**config.mk**
```make
export PLATFORM = ihp-sg13g2
export DESIGN_NAME = sr_bank_driver
export DESIGN_NICKNAME = d
export VERILOG_FILES = /design/src/rtl/sr_bank_driver.sv
export SDC_FILE = /design/constraint.sdc
export NUM_CORES = 1
export LEC_CHECK = 0
export ABC_AREA = 0
export BUFFER_PORTS_ARGS = -buffer_cell sg13g2_buf_2
export CAP_MARGIN = 20
export CORE_MARGIN = 20
export CORE_UTILIZATION = 45
export CTS_BUF_LIST = sg13g2_buf_8
export CTS_CLUSTER_SIZE = 6
export DETAILED_ROUTE_END_ITERATION = 8
export MAX_ROUTING_LAYER = Metal4
export PLACE_DENSITY = 0.74
export SYNTH_ARGS = -nofsm -noshare
export SYNTH_HDL_FRONTEND = slang
export SYNTH_SLANG_ARGS = --single-unit
```
**constraint.sdc**
```tcl
create_clock -name clk -period 2.03 [get_ports clk]
set_clock_uncertainty 0.2 [all_clocks]
set_input_delay 0.406 -clock clk [delete_from_list [all_inputs] [get_ports clk]]
set_output_delay 0.406 -clock clk [all_outputs]
set_load 0.01 [all_outputs]
```
**src/rtl/sr_bank_driver.sv**
```systemverilog
// Write-side driver for a bank of external SR latch cells: turns accepted data
// words into timed, non-overlapping set/reset pulses and keeps a shadow copy.
module sr_bank_driver #(
    parameter int WIDTH        = 8,
    parameter int PULSE_CYCLES = 2,
    parameter int GAP_CYCLES   = 1
) (
    input  logic             clk,
    input  logic             reset,
    input  logic             in_valid,
    output logic             in_ready,
    input  logic [WIDTH-1:0] in_d,
    output logic [WIDTH-1:0] out_s,
    output logic [WIDTH-1:0] out_r,
    output logic [WIDTH-1:0] out_q,
    output logic             busy
);

    localparam int MAX_CYC = (PULSE_CYCLES > GAP_CYCLES) ? PULSE_CYCLES : GAP_CYCLES;
    localparam int CW      = $clog2(MAX_CYC + 1);
    localparam logic [CW-1:0] PULSE_LOAD = CW'(PULSE_CYCLES - 1);
    localparam logic [CW-1:0] GAP_LOAD   = CW'((GAP_CYCLES > 0) ? GAP_CYCLES - 1 : 0);

    typedef enum logic [1:0] {IDLE, PULSE, GAP} state_t;

    state_t            state_q, state_d;
    logic [CW-1:0]     cnt_q, cnt_d;
    logic [WIDTH-1:0]  s_q, s_d;
    logic [WIDTH-1:0]  r_q, r_d;
    logic [WIDTH-1:0]  shadow_q, shadow_d;
    logic              force_all_q, force_all_d;
    logic [WIDTH-1:0]  set_mask, rst_mask;
    logic              accept;

    // A bit is pulsed only when it differs from the shadow, unless the bank
    // contents are unknown (first write after reset), in which case all bits go.
    for (genvar gi = 0; gi < WIDTH; gi++) begin : g_mask
        assign set_mask[gi] =  in_d[gi] & (force_all_q | ~shadow_q[gi]);
        assign rst_mask[gi] = ~in_d[gi] & (force_all_q |  shadow_q[gi]);
    end

    assign accept = in_valid && (state_q == IDLE);

    always_comb begin
        state_d     = state_q;
        cnt_d       = cnt_q;
        s_d         = s_q;
        r_d         = r_q;
        shadow_d    = shadow_q;
        force_all_d = force_all_q;
        case (state_q)
            IDLE: begin
                if (accept) begin
                    force_all_d = 1'b0;
                    if (|(set_mask | rst_mask)) begin
                        state_d = PULSE;
                        cnt_d   = PULSE_LOAD;
                        s_d     = set_mask;
                        r_d     = rst_mask;
                    end
                end
            end
            PULSE: begin
                if (cnt_q == '0) begin
                    shadow_d = (shadow_q | s_q) & ~r_q;
                    s_d      = '0;
                    r_d      = '0;
                    if (GAP_CYCLES > 0) begin
                        state_d = GAP;
                        cnt_d   = GAP_LOAD;
                    end else begin
                        state_d = IDLE;
                    end
                end else begin
                    cnt_d = cnt_q - CW'(1);
                end
            end
            GAP: begin
                if (cnt_q == '0) begin
                    state_d = IDLE;
                end else begin
                    cnt_d = cnt_q - CW'(1);
                end
            end
            default: begin
                state_d = IDLE;
                s_d     = '0;
                r_d     = '0;
            end
        endcase
    end

    always_ff @(posedge clk or posedge reset) begin
        if (reset) begin
            state_q     <= IDLE;
            cnt_q       <= '0;
            s_q         <= '0;
            r_q         <= '0;
            shadow_q    <= '0;
            force_all_q <= 1'b1;
        end else begin
            state_q     <= state_d;
            cnt_q       <= cnt_d;
            s_q         <= s_d;
            r_q         <= r_d;
            shadow_q    <= shadow_d;
            force_all_q <= force_all_d;
        end
    end

    // Pulse outputs come straight from flops so the latch bank never sees glitches.
    assign out_s    = s_q;
    assign out_r    = r_q;
    assign out_q    = shadow_q;
    assign in_ready = (state_q == IDLE);
    assign busy     = (state_q != IDLE);

endmodule

```
-- After elaboration in Yosys (flattened, before gate mapping)
Cells that the tools add are included.
- register bits: 29
- bits of input ports: 11
- output and inout port bits: 26
- $add $sub $neg: 1
- equality and inequality tests: 7
- mux-type cells: 15
- bitwise logic cells: 53
- reductions and logical operators: 11
- operators with widths (cell ; number):
    $pmux 8 s3 ; 2
    $mux 8 ; 5
    $not 1->1 ; 17
    $and 1x1->1 ; 16
    $or 1x1->1 ; 16
    $or 8x8->8 ; 2
    $mux 2 ; 6
    $pmux 2 s3 ; 2
    $reduce_and 4->1 ; 3
    $and 8x8->8 ; 1
    $not 8->8 ; 1
    $reduce_or 8->1 ; 1
    $ne 2x2->1 const B ; 3
    $logic_not 2->1 ; 2
    $ne 2x1->1 const B ; 2
    $reduce_and 2->1 ; 2
    $reduce_bool 3->1 ; 1
    $eq 2x1->1 const B ; 1
    $eq 2x2->1 const B ; 1
    $reduce_bool 2->1 ; 1
    $sub 2x1->2 const B ; 1
    $logic_and 1x1->1 ; 1

-- Depth between registers and ports, before layout
Gate-level depths: netlist (run 1).
- depth after elaboration: 8
- mapped depth: 7
- gate-level depth less buffers: 4

-- Worst setup path after synthesis (run 1)
OpenSTA, ideal clock, no wires.
- kind: input to register
- start: input port in_d[4]
- end: register r_q[0], in the netlist out_r[0]
- setup time: 0.126 ns
- arrival: 1.018 ns
- data required time: 1.704 ns
- path slack: 0.685 ns
- stages: 6
- buffers on the path: 2
- cells stage by stage: xnor2_1 and4_1 nand4_1 buf_4 buf_16 o21ai_1
- longest elaborated chain between the ends: 6
- elaborated cells on any way between the ends: 7
- ends and longest elaborated chain (element ; RTL line ; text):
    from (decl) ; 12 ; input logic [WIDTH-1:0] in_d,
    $not 1->1 ; 39 ; assign rst_mask[gi] = ~in_d[gi] & (force_all_q | shadow_q[gi]);
    $and 1x1->1 ; 39 ;
    $or 8x8->8 (*) ; 55 ; if (|(set_mask | rst_mask)) begin
    $reduce_or 8->1 (*) ; 55 ;
    $ne 2x1->1 (no source line) (*) ; -- ;
    $reduce_and 4->1 (no source line) (*) ; -- ;
    to (signal assigned) ; 105 ; r_q <= r_d;
    to (decl) ; 29 ; logic [WIDTH-1:0] r_q, r_d;
Mark *: on every way between the ends. The rest lies on a longest branch, timed or not.
A chain may end at the register's enable or synchronous reset.

-- Worst setup path in the final report (run 1)
- start: register state_q[0]
- end: output port in_ready
- longest elaborated chain between the ends: 1
- ends and longest elaborated chain (element ; RTL line ; text):
    from (decl) ; 26 ; state_t state_q, state_d;
    from (signal assigned) ; 102 ; state_q <= state_d;
    $logic_not 2->1 ; 115 ; assign in_ready = (state_q == IDLE);
    to (decl) ; 11 ; output logic in_ready,
No other way between the ends.

==> results of run 1 <==
[cells by family after synthesis]
group | Yosys count | share of synthesized area
flops | 29 | 0.492
xor+xnor | 9 | 0.0453
simple gates | 22 | 0.0729
compound gates | 78 | 0.264
buf+inv | 49 | 0.125
[Yosys cell counts]
master	count	area, um^2
xnor2_1	3	43.5
nand2b_1	2	18.1
buf_8	1	23.6
buf_1	6	43.5
xor2_1	6	87.1
nand2_1	8	58.1
inv_1	37	201
dfrbpq_1	29	1420
and2_1	1	9.07
a21o_1	2	25.4
o21ai_1	19	172
buf_2	2	18.1
buf_4	2	29.0
nand4_1	1	10.9
a22oi_1	24	260
nor2_2	3	32.7
a221oi_1	1	14.5
or2_1	1	9.07
and4_1	1	14.5
nor2_1	1	7.26
nand3_1	2	18.1
nor3_2	2	32.7
buf_16	1	45.4
a21oi_1	32	290
[final timing paths]
check,cells after the start,start,slack (ns),to
max,3,state_q[0],0.58,in_ready
min,1,out_r[4],0.09,out_q[4]
max reg2reg,5,cnt_q[1],0.60,out_r[3]
min reg2reg,1,out_r[4],0.09,out_q[4]
max in group asynchronous,3,reset,0.94,out_q[2]
min in group asynchronous,2,reset,0.38,force_all_q
[layout make-up]
cell class	count	area, um^2
clock buffers	9	212
clock inverters	3	16.3
fillers	339	2600
inverters	37	201
multi-input cells	109	1100
flip-flops and latches	29	1420
repair buffers	55	464
[state kept, by name, summed over array words and instances, names as in the netlist]
register	cells
out_r	8
force_all_q	1
cnt_q	2
out_s	8
out_q	8
state_q	2
[power groups by stage]
| stage | combinational (mW) | sequential (mW) | clock (mW) |
|---|---|---|---|
| 2_1_floorplan | 0.444 | 1.27 | 0 |
| 3_3_place_gp | 0.775 | 1.25 | 0 |
| 3_5_place_dp | 0.784 | 1.25 | 0 |
| 4_1_cts | 0.787 | 1.25 | 0.502 |
| 5_1_grt | 0.873 | 1.28 | 0.530 |
| 6_report | 0.776 | 1.25 | 0.495 |
[per-stage QoR]
step           std cells  hold slack, ns  utilization  cell area (um^2)  setup WS (ns)
2_1_floorplan        187          0.0886            -              2890          0.685
3_3_place_gp         230          0.0848        0.530              3190          0.481
3_5_place_dp         230          0.0910        0.530              3190          0.458
4_1_cts              242          0.0963        0.568              3420          0.583
5_1_grt              242           0.114        0.568              3420          0.511
6_report             242          0.0923        0.568              3420          0.584
[layer usage]
metal | vias up | part of all wire
Metal5 | - | 0
Metal4 | 0 | 0.019
Metal3 | 25 | 0.44
Metal2 | 643 | 0.54
Metal1 | 770 | -
==> out/metrics.yaml, run 1 <==
wl_metal4_um: 110
n_tap_cell: 0
synthToLayoutAreaGrowth_pct: 18.5
fmax_mhz: 692
cts_sinks: 29
grt_use_total: 0.0820
drive_above_1_share: 0.207
clockPowerShare: 0.196
ios: 37
final-hold-violation-count: 0
arrival_ns: 0.84
hp-class: "reg -> reg"
drc: 0
ys.warnings.count: 1
grt_setup_unrepaired: "false"
setup_tns_ns: 0
period_share: 0.712
critPathCaptureType: "output port"
max_slew.worst_pin.slew_ns: 0.302
status: "finished, final reports clean"
dieArea_um2: 14400
clk_pin_slew_ns: 0.03
via_per_inst: 5.94
ant_nets: 0
report.final.slew_viol_count: 0
power_frac_comb: 0.308
drt-initial-drc-count: 160
diodes: 0
final_cell_mix: "40 x inv_1, 36 x buf_2, 32 x a21oi_1"
synth_nets: 198
worstSetupPathType: "reg -> out"
crit_chain: "nor2_2, buf_1, buf_2"
cts-htree-levels: 3
row_count: 20
routabilityCongestion: 0.611
wl_per_cell_um: 23.6
synth_area_um2: 2890
synth_cell_type_count: 24
grt_max_degree: 9
critPathTopFamily: "buffers and inverters"
maxCapViolCount: 0
synth_area_per_cell_um2: 15.4
die_w_um: 120
worst_ep_required_time_ns: 1.42
grt_use_metal2: 0.150
synth-seq-area-share: 0.492
place_hpwl_mm: 4.41
nets: 252
slew_headroom: 0.879
antenna_found_initial: 0
initial_core_util: 0.479
p_per_area_nw_per_um2: 736
postCtsResizedCells: 0
setup_violations: 0
finalWirelength_mm: 5.71
cts_tree: "done"
holdBufCountCts: 0
wl_metal2_mm: 3.08
grt_pass1_vias: 1492
clockRootBuffer: "buf_8"
grt_pass1_wl_mm: 9.12
synthCells: 187
use_metal3: 0.0925
peakVddDrop_mv: 5.20
p_leak_nw: 180
core_area_um2: 6020
period_needed_ns: 1.45
cp_num_buf_inv: 2
fanout_violations: 0
drtPass1Iterations: 4
postCtsSetupRepairBufs: 0
cts_inserted_buffers: 9
vias: 1438
internal_power_mw: 1.76
power_mw: 2.52
swShare: 0.300
cp_slowest_stage_delay_ns: 0.21
gr-usage-metal4: 0
ys_ff_latch: 29
busiest_layer: "Metal2"
clk_latency_ns: 0.17
cts_max_path_buffers: 2
startpoint_type: "register"
crit_path_max_fanout: 7
final_common_cell: "inv_1"
grt_overflow: 0
io_buffer_count: 36
netSwitchingPower_mw: 0.755
p_seq_frac: 0.495
cp_slowest_cell: "dfrbpq_1"
metal3_length_mm: 2.51
die_h_um: 120
(Power assumes the default switching activity.)
==> inputs of run 2 (changes only) <==
- PLACE_DENSITY: 0.74 -> 0.77
- clock period: 2.03 -> 1.3 ns (I/O delays scaled with it)
==> run 2 against run 1 <==
  * Worst hold slack got worse by 0.0013 ns
  * Sequential power is 55% higher
  * Sequential cell count unchanged
  * Via count grew 2.6%
  * Sequential share of layout area is 1.4 points lower
  * Total power up 60%
  * Design area up 3.8%
  * Global-route usage increased by 0.24 points
  * Non-clock buffer count up 14
  * Largest power group unchanged
==> out/metrics.yaml, run 2 (same netlist as run 1, synthesis figures left out) <==
top_layer: "Metal4"
finalWirelength_mm: 5.93  # +4.0%
grt_use_total: 0.0844  # +0.00242
critPathCaptureType: "register"
cp_num_buf_inv: 2  # unchanged
cts_tree: "done"
nets: 266  # +5.6%
grt_setup_unrepaired: "true"
synthToLayoutAreaGrowth_pct: 22.9
period_share: 0.976
initial_core_util: 0.479  # unchanged
period_needed_ns: 1.27
clockRootBuffer: "buf_8"
worst_ep_required_time_ns: 1.14  # -0.28 ns
n_tap_cell: 0  # unchanged
final_cell_mix: "40 x inv_1, 40 x buf_2, 32 x a21oi_1"
grt_pass1_wl_mm: 9.48  # +3.9%
cts_sinks: 29  # unchanged
maxCapViolCount: 0  # unchanged
ant_nets: 0  # unchanged
cp_slowest_stage_delay_ns: 0.20  # about the same
crit_chain: "xnor2_1, and4_1, nand4_1, buf_4, buf_1, o21ai_1"
place_hpwl_mm: 4.55  # +3.2%
hp-class: "reg -> reg"
diodes: 0  # unchanged
slew_headroom: 0.910  # +0.0308
fanout_violations: 0  # unchanged
crit_path_max_fanout: 8  # +1
metal3_length_mm: 2.73  # +8.8%
final-hold-violation-count: 0  # unchanged
cp_slowest_cell: "dfrbpq_2"
power_mw: 4.02  # +60%
startpoint_type: "register"
grt_pass1_vias: 1550  # +3.9%
worstSetupPathType: "reg -> reg"
fin_area_um2: 3550  # +3.8%
die_h_um: 120  # unchanged
status: "finished, final reports clean"
setup_violations: 0  # unchanged
fmax_mhz: 788
report.final.slew_viol_count: 0  # unchanged
clk_latency_ns: 0.17  # about the same
via_per_inst: 5.76  # -3.0%
drt-initial-drc-count: 75  # -53%
wl_per_cell_um: 23.2  # -1.7%
cts_inserted_buffers: 9  # unchanged
place_area_um2: 3280  # +2.8%
setup_tns_ns: 0  # unchanged
dieArea_um2: 14400  # unchanged
ios: 37  # unchanged
wl_metal4_um: 68  # -38%
peakVddDrop_mv: 6.76  # +30%
vias: 1475  # +2.6%
max_slew.worst_pin.slew_ns: 0.225  # -0.0772 ns
critPathTopFamily: "simple AND/OR/NAND/NOR gates"
p_per_area_nw_per_um2: 1130  # +54%
antenna_found_initial: 0  # unchanged
core_area_um2: 6020  # unchanged
routabilityCongestion: 0.612  # +0.23%
cts-htree-levels: 3  # unchanged
drive_above_1_share: 0.230  # +0.0239
arrival_ns: 1.11  # +0.27 ns
final_util: 0.589  # +0.0214
io_buffer_count: 36  # unchanged
grt_overflow: 0  # unchanged
clk_pin_slew_ns: 0.03  # about the same
die_w_um: 120  # unchanged
cts_max_path_buffers: 2  # unchanged
row_count: 20  # unchanged
wl_metal2_mm: 3.13  # +1.6%
rrSetupSlack_ns: 0.03  # -0.57 ns
drc: 0  # unchanged
drtPass1Iterations: 4  # unchanged
p_leak_nw: 171  # -5.2%
grt_max_degree: 9  # unchanged
## run 2: cell count changes in the layout (fill, tap and decap cells not counted)
cell and change:
buf_2 +4, buf_4 +2, dfrbpq_2 +3, dfrbpq_1 -3
buf_1 +8
## run 2: layout make-up
cell class | instances | area, um^2
fillers | 355 | 2470
inverters | 37 | 201
flip-flops and latches | 29 | 1430
clock inverters | 3 | 16.3
clock buffers | 9 | 212
multi-input cells | 109 | 1100
repair buffers | 69 | 588
## run 2: final timing paths
check,from,cells past startpoint,endpoint
max reg2reg,out_q[2],6,out_s[2]
min,out_r[7],1,out_q[7]
min in group asynchronous,reset,3,cnt_q[0]
max,out_q[2],6,out_s[2]
max in group asynchronous,reset,3,force_all_q
min reg2reg,out_r[7],1,out_q[7]
## run 2: per-layer routing
layer	up-vias	global-route usage
Metal5	-	-
Metal4	0	0
Metal3	20	0.0976
Metal2	660	0.151
Metal1	795	-
## run 2: what timing repair did
item | in CTS | in global routing
setup buffers | 0 | 5
endpoints found under the hold margin | 0 | 0
resized for setup | 2 | 3
pin swaps | 1 | 4
endpoints found under the setup margin | 13 | 18
hold buffers | 0 | 0
## run 2: report_power, final
group          internal (mW)  total (mW)  switching, mW
clock network          0.513       0.782          0.268
registers               1.74        1.94          0.201
logic                  0.550        1.30          0.746
total                   2.80        4.02           1.22
## run 2: stage by stage
step	cells	hold slack, ns	worst slack [ns]
floorplan	187	0.0886	0.101
global placement	240	0.0848	-0.0820
detailed placement	240	0.0898	-0.0763
CTS	252	0.0954	0.00308
global route	256	0.104	-0.0336
finish	256	0.0910	0.0309
==> inputs of run 3 (changes only) <==
- GPL_TIMING_DRIVEN: unset -> 1
- REMOVE_ABC_BUFFERS: unset -> 1
- TNS_END_PERCENT: unset -> 100
==> run 3 against run 2 <==
  * Global-route usage rose by 0.11 points
  * Clock power fell by 1%
  * Sequential cell count unchanged
  * Via count grew 3.7%
  * Worst setup slack better by 0.0017 ns
  * Sequential power is essentially flat
  * Combinational power barely moved
  * Sequential share of layout area fell by 0.22 points
  * Fmax grew 0.13%
  * Count of clock-buffer cells in the layout is the same
  * Total power grew 0.81%
  * Critical path type unchanged
==> out/metrics.yaml, run 3 (same netlist as run 1, synthesis figures left out) <==
status: "finished, final reports clean"
holdPathStages: 2  # +1
place_hpwl_mm: 4.65  # +2.1%
rrSetupSlack_ns: 0.03  # about the same
nets: 269  # +1.1%
setup_slack_ns: 0.0326  # +0.00169 ns
fmax_mhz: 789  # +0.13%
cts_max_path_buffers: 2  # unchanged
power_mw: 4.05  # +0.81%
core_area_um2: 6020  # unchanged
drt-initial-drc-count: 85  # +13%
vias: 1529  # +3.7%
critPathCaptureType: "register"
antenna_found_initial: 0  # unchanged
report.final.slew_viol_count: 0  # unchanged
routabilityCongestion: 0.619  # +1.1%
cts-htree-levels: 3  # unchanged
finalWirelength_mm: 5.99  # +0.93%
clk_pin_slew_ns: 0.03  # about the same
io_buffer_count: 36  # unchanged
wl_per_cell_um: 23.1  # -0.24%
place_ws_ns: -0.0806  # -0.00425 ns
synthToLayoutAreaGrowth_pct: 23.9
rr_worst_depth: 5  # -1
period_needed_ns: 1.27  # -0.00169 ns
die_w_um: 120  # unchanged
via_per_inst: 5.90  # +2.5%
final_cell_mix: "42 x buf_2, 40 x inv_1, 32 x a21oi_1"
grt_max_degree: 9  # unchanged
dieArea_um2: 14400  # unchanged
maxCapViolCount: 0  # unchanged
peakVddDrop_mv: 9.20  # +36%
grt_overflow: 0  # unchanged
slew_headroom: 0.910  # about the same
cts_sinks: 29  # unchanged
fanout_violations: 0  # unchanged
grt_pass1_vias: 1522  # -1.8%
p_leak_nw: 172  # +0.36%
dp_cells: 244  # +1.7%
final_common_cell: "buf_2"
cts_inserted_buffers: 9  # unchanged
drive_above_1_share: 0.243  # +0.0128
row_count: 20  # unchanged
grt_pass1_wl_mm: 9.36  # -1.3%
p_per_area_nw_per_um2: 1130  # about the same
drtPass1Iterations: 4  # unchanged
hp-class: "reg -> reg"
worstSetupPathType: "reg -> reg"
ant_nets: 0  # unchanged
period_share: 0.975  # -0.00130
n_tap_cell: 0  # unchanged
diodes: 0  # unchanged
initial_core_util: 0.479  # unchanged
startpoint_type: "register"
max_slew.worst_pin.slew_ns: 0.227  # +0.00162 ns
final-hold-violation-count: 0  # unchanged
arrival_ns: 1.10  # about the same
clockRootBuffer: "buf_8"
setup_violations: 0  # unchanged
drc: 0  # unchanged
die_h_um: 120  # unchanged
cts_tree: "done"
ios: 37  # unchanged
layout.cells.non_filler: 259  # +1.2%
grt_use_total: 0.0855  # +0.00111
setup_tns_ns: 0  # unchanged
clk_latency_ns: 0.17  # about the same
grt_setup_unrepaired: "true"
crit_path_max_fanout: 7  # -1
worst_ep_required_time_ns: 1.13  # about the same
==> run 3: cell count changes in the layout (fill, tap and decap cells not counted), sizes merged <==
cell | before | now
buf | 78 | 81
==> run 3: final cells by class <==
type	instances	area (um^2)
fillers	342	2450
flip-flops and latches	29	1430
multi-input cells	109	1100
repair buffers	72	613
clock buffers	9	212
inverters	37	201
clock inverters	3	16.3
==> run 3: timing repair <==
action | CTS | global route
pin swaps | 1 | 7
resized for setup | 0 | 6
setup buffers | 0 | 3
hold buffers | 0 | 0
setup endpoints to repair | 1 | 18
==> run 3: metal layers <==
layer   wire, um  vias up  GRT usage
Metal5         0        -          -
Metal4       274        0          0
Metal3      2630       49      0.101
Metal2      3080      678      0.151
Metal1         -      802          -
==> run 3: where the power goes <==
group          internal [mW]  switching (mW)
clock network          0.513           0.259
logic                  0.577           0.747
registers               1.74           0.211
==> run 3: worst max-delay path, stage by stage, from the launching register on <==
cell      delay [ns]
dfrbpq_1        0.20
xor2_1          0.13
nor3_2          0.13
nand4_1         0.20
buf_2           0.17
o21ai_1         0.11
==> run 3: per-stage QoR <==
| step | util | hold slack (ns) | instance area [um^2] |
|---|---|---|---|
| 5_1_grt | 0.594 | 0.117 | 3580 |
| 6_report | 0.594 | 0.0965 | 3580 |
| 2_1_floorplan | - | 0.0886 | 2730 |
| 3_5_place_dp | 0.550 | 0.0956 | 3310 |
| 3_3_place_gp | 0.550 | 0.0890 | 3310 |
| 4_1_cts | 0.588 | 0.103 | 3540 |
==> run 3: worst paths after layout <==
kind                           from    endpoint
min in group asynchronous     reset    out_q[6]
hold reg to reg            cnt_q[1]    cnt_q[1]
setup reg to reg           out_q[0]    out_s[2]
setup / recovery           out_q[0]    out_s[2]
max in group asynchronous     reset  state_q[1]
hold / removal             cnt_q[1]    cnt_q[1]
